==> config.mk <==
export PLATFORM = ihp-sg13g2
export DESIGN_NAME = pwm_from_count6
export DESIGN_NICKNAME = d
export VERILOG_FILES = /design/src/rtl/pwm_from_count6.sv
export SDC_FILE = /design/constraint.sdc
export NUM_CORES = 1
export LEC_CHECK = 0
export BUFFER_PORTS_ARGS = -buffer_cell sg13g2_buf_4
export CAP_MARGIN = 20
export CORE_AREA = 20 20 85 88
export DETAILED_ROUTE_END_ITERATION = 16
export DIE_AREA = 0 0 105 108
export GPL_TIMING_DRIVEN = 0
export PLACE_DENSITY = 0.74
export SYNTH_ARGS = -nofsm -noshare
export SYNTH_HDL_FRONTEND = slang
export SYNTH_SLANG_ARGS = --single-unit
==> constraint.sdc <==
create_clock -name clk -period 1.5 [get_ports clk]
set_input_delay 0.3 -clock clk [delete_from_list [all_inputs] [get_ports clk]]
set_output_delay 0.3 -clock clk [all_outputs]
set_load 0.01 [all_outputs]
==> src/rtl/pwm_from_count6.sv <==
// pwm_from_count6
//   PWM generator driven by an upstream free-running 6-bit counter. A new
//   duty value is accepted into a shadow register through a valid/ready
//   handshake. It becomes the active duty only at a period boundary, which is
//   the cycle where cnt returns to 0 from a non-zero value.
//
//   Optional feature: define PWM6_WRAP_PULSE_EN to add the wrap_p output.
//   wrap_p is a 1-cycle registered pulse after each boundary seen in RUN or
//   STOP.
//
// Ports
//   clk         rising-edge clock, shared with the upstream counter
//   rst         asynchronous active-low reset
//   cnt[5:0]    upstream free-running count
//   en          run request
//   duty[5:0]   offered duty (high counts per 64-count period)
//   duty_valid  duty offer strobe
//   duty_ready  shadow register free (= !pending)
//   pwm         registered PWM output
//   busy        registered, high whenever the FSM is not IDLE
//   wrap_p      period-start pulse (PWM6_WRAP_PULSE_EN only)
module pwm_from_count6 (
    input  logic       clk,
    input  logic       rst,
    input  logic [5:0] cnt,
    input  logic       en,
    input  logic [5:0] duty,
    input  logic       duty_valid,
    output logic       duty_ready,
    output logic       pwm,
`ifdef PWM6_WRAP_PULSE_EN
    output logic       busy,
    output logic       wrap_p
`else
    output logic       busy
`endif
);

    typedef enum logic [1:0] {IDLE, ARMED, RUN, STOP} state_t;

    state_t     state;
    state_t     state_next;
    logic [5:0] cnt_q;
    logic [5:0] shadow;
    logic [5:0] duty_act;
    logic [5:0] duty_act_next;
    logic       pending;
    logic       boundary;
    logic       transfer;
    logic       active_next;

    // cnt_q resets to 0, so a count parked at 0 across reset release is not a
    // boundary. cnt must leave 0 and come back before a boundary is seen.
    assign boundary   = (cnt == 6'd0) && (cnt_q != 6'd0);
    assign duty_ready = !pending;
    assign transfer   = duty_valid && !pending;

    always_comb begin
        state_next = state;
        unique case (state)
            IDLE:  if (en) state_next = ARMED;
            ARMED: if (!en) state_next = IDLE;
                   else if (boundary) state_next = RUN;
            RUN:   if (!en) state_next = STOP;
            STOP:  if (en) state_next = RUN;
                   else if (boundary) state_next = IDLE;
        endcase
    end

    // The shadow is loaded after the boundary check. A transfer landing on a
    // boundary therefore waits one full period before it takes effect.
    assign duty_act_next = (boundary && pending) ? shadow : duty_act;
    assign active_next   = (state_next == RUN) || (state_next == STOP);

    always_ff @(posedge clk or negedge rst) begin
        if (!rst) begin
            state    <= IDLE;
            cnt_q    <= '0;
            shadow   <= '0;
            duty_act <= '0;
            pending  <= 1'b0;
            pwm      <= 1'b0;
            busy     <= 1'b0;
        end else begin
            state    <= state_next;
            cnt_q    <= cnt;
            duty_act <= duty_act_next;
            if (transfer) begin
                shadow  <= duty;
                pending <= 1'b1;
            end else if (boundary) begin
                pending <= 1'b0;
            end
            pwm  <= active_next && (cnt < duty_act_next);
            busy <= (state_next != IDLE);
        end
    end

`ifdef PWM6_WRAP_PULSE_EN
    always_ff @(posedge clk or negedge rst) begin
        if (!rst) begin
            wrap_p <= 1'b0;
        end else begin
            wrap_p <= boundary && ((state == RUN) || (state == STOP));
        end
    end
`else
`endif

endmodule

==> results by group, run 1 <==
Synth
  • Cells after Synth: 80
  • Yosys top cell by area: dfrbpq_1
  • Post-synthesis compound-gate area fraction: 0.0587
  • Netlist cell types: 22
  • Multiplexer share of the synthesized area: 0.157
  • Top FF cell, synth: dfrbpq_1
  • Synth top cells by count: 23 x dfrbpq_1, 8 x inv_1, 8 x mux2_2
  • Top-count cell post-synth: dfrbpq_1
  • Synth warn: 1
  • XOR/XNOR share of the synthesized area: 0.00797
  • Yosys reg bits: 23
  • Mean Syn Cell Area: 22.8 µm²
  • Syn Std Cell Area: 0.00182 mm²
  • Largest family of logic cells by synthesized area: multiplexers
  • Syn nets: between 90 and 100
  • Simple-gate share of the synthesized area: 0.121
  • Synth top area cells: dfrbpq_1 62%, mux2_2 8.8%, mux2_1 7.0%
  • Post-synthesis sequential area ratio: 0.619
  • Top-area cell type share of the netlist area: 0.619

STA
  • Slew @ Worst Pin: 0.337 ns
  • Max Fclk: a little under 700 MHz
  • Post-layout min period: 1.45 ns
  • Slew headroom: 0.866
  • Final hold vios: 0
  • Pins over their fanout limit: 0
  • Setup repair after global routing missed its margin: false
  • Final worst-path cycle share: 0.967
  • Fin. max-slew vios: 0
  • Layout Skew: 0.00483 ns
  • Endpoints failing setup: 0
  • Setup TNS: 0 ns

Critical path
  • Worst R2R Setup Slack: around 0.13 ns
  • Worst Path Required: 1.57 ns
  • Worst endpoint data arrival time: about 1.5 ns
  • Reg-to-reg endpoint: pwm
  • R2R depth: 8
  • Worst reg2reg startpoint: cnt_q[2]
  • Critical Path Most Common Cell: a221oi_1
  • Worst setup EP type: flop
  • Worst setup path category: primary input to flop
  • Crit-path slowest cell: or4_1
  • Critical Path Fanout Max: 8
  • Worst Setup SP: cnt[4]
  • Slowest cell delay on critical path: ~0.23 ns
  • CP Launch Type: primary input
  • Crit path cell chain: buf_4, or4_1, nor4_2, buf_8, buf_2, mux2_2, a221oi_1, a221oi_1

Power
  • Total Power: 1320 µW
  • Leakage power: 0.138 µW
  • Gate power share: 0.122
  • Switching portion of total power: 0.161
  • Clock Power Share: 0.141
  • Sw Pwr: 213 µW
  • Int Power: 1110 µW
  • VDD IR max: 3.59 mV
  • Flop pwr share: 0.737
  • Power per Cell Area: approximately 600 mW/mm²

Routing
  • Vias post-DR: between 600 and 700
  • Post-route ant nets: 0
  • Drt first pass iters: 4
  • DRC: 0
  • Overall routed net length: a little under 3000 µm
  • Via/cell ratio: 5.95
  • DRT iter0 DRCs: 20
  • Wire per inst: ~27 µm

CTS
  • Hold buffer count at cts: 0
  • Clock Latency Late Sink: 0.19 ns
  • CTS sink cnt: 23
  • CTS tree: built
  • Clk root buf: buf_2
  • H-tree levels: 2
  • Clock buffer depth: 2
  • TritonCTS Buffers: 5
  • Worst-path clk slew: 0.06 ns

Floorplanning
  • Core Area: 0.00416 mm²
  • Die ar.: between 0.01 and 0.015 mm²
  • Starting Density: 0.437
  • FP Rows: 17
  • Chip Width: 105 µm
  • Io pins: 19
  • Die Ht: 108 µm
  • Tap cells: 0

GRT
  • Gr ovfl total: 0
  • Vias in the first global route: 718
  • Tot GR Track Use: 0.0394
  • Largest net degree at the start of global routing: 9
  • Initial antenna violation count: 0
  • First-pass GRT wire length: ~4800 µm

Hold path
  • Hold WC Path Type: primary input to flop
  • Hold path start: cnt[1]
  • Hold path depth: 1
  • WHS Endpoint: cnt_q[1]

Place
  • Dpl hpwl: 2340 µm
  • Cell area after placement: ~0.0021 mm²
  • Gpl congestion: 0.495
  • IO Port Bufs: 18

Layout
  • Area of the multi-input gates: 628 µm²
  • Post-route design area: roughly 0.0022 mm²
  • Fill count: 235
  • # diodes: 0
  • FF/Latch Area: 0.00113 mm²
  • Area Overhead vs Synth: 19.2%
  • Post-layout util: 0.522
  • Final Net Count: 126
  • Share of cells above drive strength 1: 0.321

Job
  • Maxcap violations: 0

Outcome
  • Status: completed
[power by group through the flow]
stage / logic [µW] / registers [µW] / clock network (µW)
6_report: 161 / 972 / 186
5_1_grt: 178 / 979 / 215
4_1_cts: 163 / 973 / 194
3_5_place_dp: 161 / 987 / 0
3_3_place_gp: 152 / 985 / 0
2_1_floorplan: 102 / 976 / 0
[routing by layer]
| metal | wire [µm] | share of wire | global-route usage | up-vias |
|---|---|---|---|---|
| Metal5 | 0 | 0 | 0 | - |
| Metal4 | 19 | 0.0065 | 0 | 0 |
| Metal3 | 1230 | 0.42 | 0.0602 | 8 |
| Metal2 | 1670 | 0.57 | 0.102 | 287 |
| Metal1 | - | - | - | 354 |
[worst max-delay path, delay by kind of cell]
kind,cells,cell delay (ns)
simple gates,2,0.40
buf+inv,3,0.33
compound gates,2,0.27
mux,1,0.21
[registers in the layout (all words and copies together) (netlist names)]
name	cells
duty_act	6
busy	1
shadow	6
pending	1
cnt_q	6
state	2
pwm	1
[how the worst max path moves through the flow]
stage	to	cells after the start
final	pwm	8
after global routing	pwm	8
after CTS	pwm	8
after detailed placement	pwm	8
after global placement	pwm	7
after floorplan	pwm	6
[timing repair]
item	CTS	global route
endpoints found under the setup margin	1	0
setup buffers	0	0
gates resized for setup	1	0
[cells by family after synthesis]
family / count (synthesis)
flops: 23
simple gates: 22
mux: 15
compound gates: 10
buf+inv: 9
xor+xnor: 1
[final cells by class]
| class | instances | share of cell area |
|---|---|---|
| multi-input combinational | 48 | 0.289 |
| buffer | 1 | 0.0109 |
| inverter | 8 | 0.0201 |
| timing repair buffer | 23 | 0.138 |
| sequential | 23 | 0.519 |
| clock inverter | 1 | 0.00251 |
| clock buffer | 5 | 0.0209 |
[placed cells by master, fill, tap and decap left out]
cell type,n
dfrbpq_1,23
buf_4,18
inv_1,9
mux2_2,8
mux2_1,7
buf_2,6
nand2_1,4
nor2_1,4
o21ai_1,4
buf_1,4
nor2b_1,3
nand2b_1,3
or4_1,2
a21oi_1,2
a221oi_1,2
nor3_2,1
or2_1,1
nor4_2,1
buf_8,1
nor3_1,1
xnor2_1,1
nand3b_1,1
nand3_1,1
a22oi_1,1
a21o_1,1
[stage by stage]
step / setup slack, ns / instances / hold WS [ns]
6_report: 0.0494 / 109 / 0.195
5_1_grt: 0.0364 / 109 / 0.166
4_1_cts: 0.0702 / 109 / 0.188
3_5_place_dp: -0.213 / 103 / 0.267
3_3_place_gp: 0.0477 / 98 / 0.255
2_1_floorplan: 0.168 / 80 / 0.246
Power figures use the tool's default switching activity.
==> run 2: changes to the inputs <==
ABC_AREA = 1   (was not set)
PLACE_DENSITY = 0.73   (was 0.74)
==> run 2 against run 1 <==
Worst setup slack improved by 0.31 ns. Wire length fell by 5.1%. Cell area fell by 1.1%. Flip-flop and latch count did not move. Register-to-register slack improved by 0.24 ns. Global-route usage fell by 0.12 points. Clock power barely moved. Fmax rose by 27%. Clock skew rose by 0.0024 ns. Clock-buffer cell count did not move.
==> results by group, run 2 <==
STA
  • Fin. max-slew vios: 0
  • Slew @ Worst Pin: approximately 0.23 ns
  • Setup repair after global routing missed its margin: false
  • Final worst-path cycle share: 0.759
  • Setup TNS: 0 ns
  • Final hold vios: 0
  • Slew headroom: 0.908
  • Pins over their fanout limit: 0
  • Max Fclk: 878 MHz
  • Endpoints failing setup: 0
  • Layout Skew: 0.00718 ns
  • Post-layout min period: 1.14 ns

Layout
  • Area Overhead vs Synth: 19.4%
  • Fill count: between 200 and 250
  • Commonest cells after routing, fill and taps aside: 23 x dfrbpq_1, 19 x buf_4, 15 x nand2_1, 12 x inv_1, 7 x nor2_1
  • Commonest non-fill, non-tap cell in the layout: dfrbpq_1
  • Final Net Count: 142
  • Top Registers: cnt_q x6, duty_act x6, shadow x6
  • Share of cells above drive strength 1: 0.288
  • # diodes: 0
  • Final std cells w/o fill: 125
  • Post-layout util: 0.516

Synth
  • Post-synthesis sequential area ratio: 0.626
  • Synth top cells by count: 23 x dfrbpq_1, 15 x nand2_1, 11 x inv_1
  • Syn Std Cell Area: between 0.0015 and 0.002 mm²
  • Synth warn: 1
  • Cells after Synth: 96
  • Top-count cell post-synth: dfrbpq_1
  • Mean Syn Cell Area: around 19 µm²
  • Yosys reg bits: 23
  • Top-area cell type share of the netlist area: 0.626
  • Synth top area cells: dfrbpq_1 63%, nand2_1 6.0%, mux2_1 4.0%
  • Netlist cell types: 20
  • Top FF cell, synth: dfrbpq_1
  • Yosys top cell by area: dfrbpq_1
  • Syn nets: 112

Floorplanning
  • Tap cells: 0
  • FP Rows: 17
  • Starting Density: 0.432
  • Io pins: 19
  • Core Area: around 0.0042 mm²
  • Die ar.: roughly 0.011 mm²
  • Chip Width: 105 µm
  • Die Ht: 108 µm

Critical path
  • Worst endpoint data arrival time: 1.22 ns
  • Critical Path Fanout Max: 4
  • Worst setup EP type: flop
  • Worst Path Required: 1.58 ns
  • Worst setup path category: primary input to flop
  • CP Launch Type: primary input

Power
  • Gate power share: 0.157
  • Power per Cell Area: 686 mW/mm²
  • Int Power: 1210 µW
  • Switching portion of total power: 0.182
  • Total Power: between 1000 and 1500 µW
  • Flop pwr share: 0.715
  • Sw Pwr: between 200 and 300 µW
  • Leakage power: 0.138 µW
  • Clock Power Share: 0.128
  • VDD IR max: between 3 and 4 mV

CTS
  • Clk root buf: buf_2
  • CTS tree: built
  • Post-CTS resize count: 0
  • Worst-path clk slew: 0.06 ns
  • H-tree levels: 2
  • CTS sink cnt: 23
  • TritonCTS Buffers: 5
  • Clock buffer depth: 2
  • Setup bufs post-CTS: 0
  • Clock Latency Late Sink: 0.20 ns
  • Hold buffer count at cts: 0

Routing
  • DRT iter0 DRCs: 31
  • Post-route ant nets: 0
  • DRC: 0
  • Via/cell ratio: 5.38
  • Wire per inst: 22.1 µm
  • Overall routed net length: 2760 µm
  • Drt first pass iters: 4
  • Vias post-DR: 673

Place
  • IO Port Bufs: 18
  • Gpl congestion: 0.492
  • Placed insts: 119
  • Dpl hpwl: roughly 2200 µm

GRT
  • Tot GR Track Use: 0.0382
  • First-pass GRT wire length: 4620 µm
  • Vias in the first global route: 731
  • Largest net degree at the start of global routing: 9
  • Initial antenna violation count: 0
  • Gr ovfl total: 0

Hold path
  • Hold WC Path Type: primary input to flop

Outcome
  • Status: completed

Job
  • Maxcap violations: 0
[run 2: cell types whose count changed in the layout (fill, tap and decap cells not counted), moves of 3 or more]
cell / change
a21oi_1: +4
inv_1: +3
mux2_1: -3
mux2_2: -7
nand2_1: +11
nand3_1: +4
nor2_1: +3
nor2_2: +5
[run 2: cell type report]
cell class / instances / area, µm² / share of cell area
clock buffer: 5 / 45.4 / 0.0211
sequential: 23 / 1130 / 0.524
timing repair buffer: 23 / 298 / 0.139
multi-input combinational: 61 / 599 / 0.279
buffer: 1 / 14.5 / 0.00676
clock inverter: 1 / 5.44 / 0.00253
inverter: 11 / 59.9 / 0.0279
[run 2: power groups by stage]
| stage | Sequential (µW) | Clock, µW | Combinational (µW) |
|---|---|---|---|
| 5_1_grt | 1060 | 213 | 261 |
| 4_1_cts | 1060 | 195 | 235 |
| 3_5_place_dp | 1070 | 0 | 234 |
| 2_1_floorplan | 1060 | 0 | 151 |
| 6_report | 1050 | 188 | 232 |
| 3_3_place_gp | 1070 | 0 | 218 |
[run 2: per-layer routing]
layer	track usage	wire length, µm	vias up	share of wire
Metal1	-	-	386	-
Metal2	0.108	1760	281	0.63
Metal3	0.0512	987	6	0.36
Metal4	0	21	0	0.0076
Metal5	0	0	-	0
[run 2: path summary, 6_finish.rpt]
check	from	end	slack (ns)	cells past startpoint
min	cnt[4]	cnt_q[4]	0.20	1
max reg2reg	cnt_q[2]	pwm	0.37	11
max in group asynchronous	rst	shadow[4]	0.77	3
min in group asynchronous	rst	cnt_q[2]	0.44	2
max	cnt[3]	pwm	0.36	12
min reg2reg	shadow[0]	shadow[0]	0.30	2
[run 2: logic make-up after synthesis]
family / Yosys count / share of synthesized area
AO/OA/AOI/OAI: 15 / 0.0816
AND/OR/NAND/NOR: 41 / 0.200
flip-flops: 23 / 0.626
multiplexers: 5 / 0.0514
buffers and inverters: 12 / 0.0413
[run 2: critical path, stage by stage]
cell     delay, ns
buf_4         0.07
nor2_2        0.06
nand3_1       0.14
nor2_2        0.14
nand3_1       0.14
nand2_2       0.06
nor2b_2       0.04
nor2_2        0.05
nand2_1       0.05
nand2_1       0.05
nand2_1       0.07
a21oi_2       0.06
[run 2: metrics by stage]
| step | hold WS [ns] | cell area [µm²] | setup WS [ns] |
|---|---|---|---|
| finish | 0.198 | 2150 | 0.361 |
| global route | 0.176 | 2150 | 0.235 |
| CTS | 0.191 | 2150 | 0.349 |
| detailed placement | 0.288 | 2100 | 0.155 |
| global placement | 0.284 | 2060 | 0.185 |
| floorplan | 0.270 | 1800 | 0.383 |
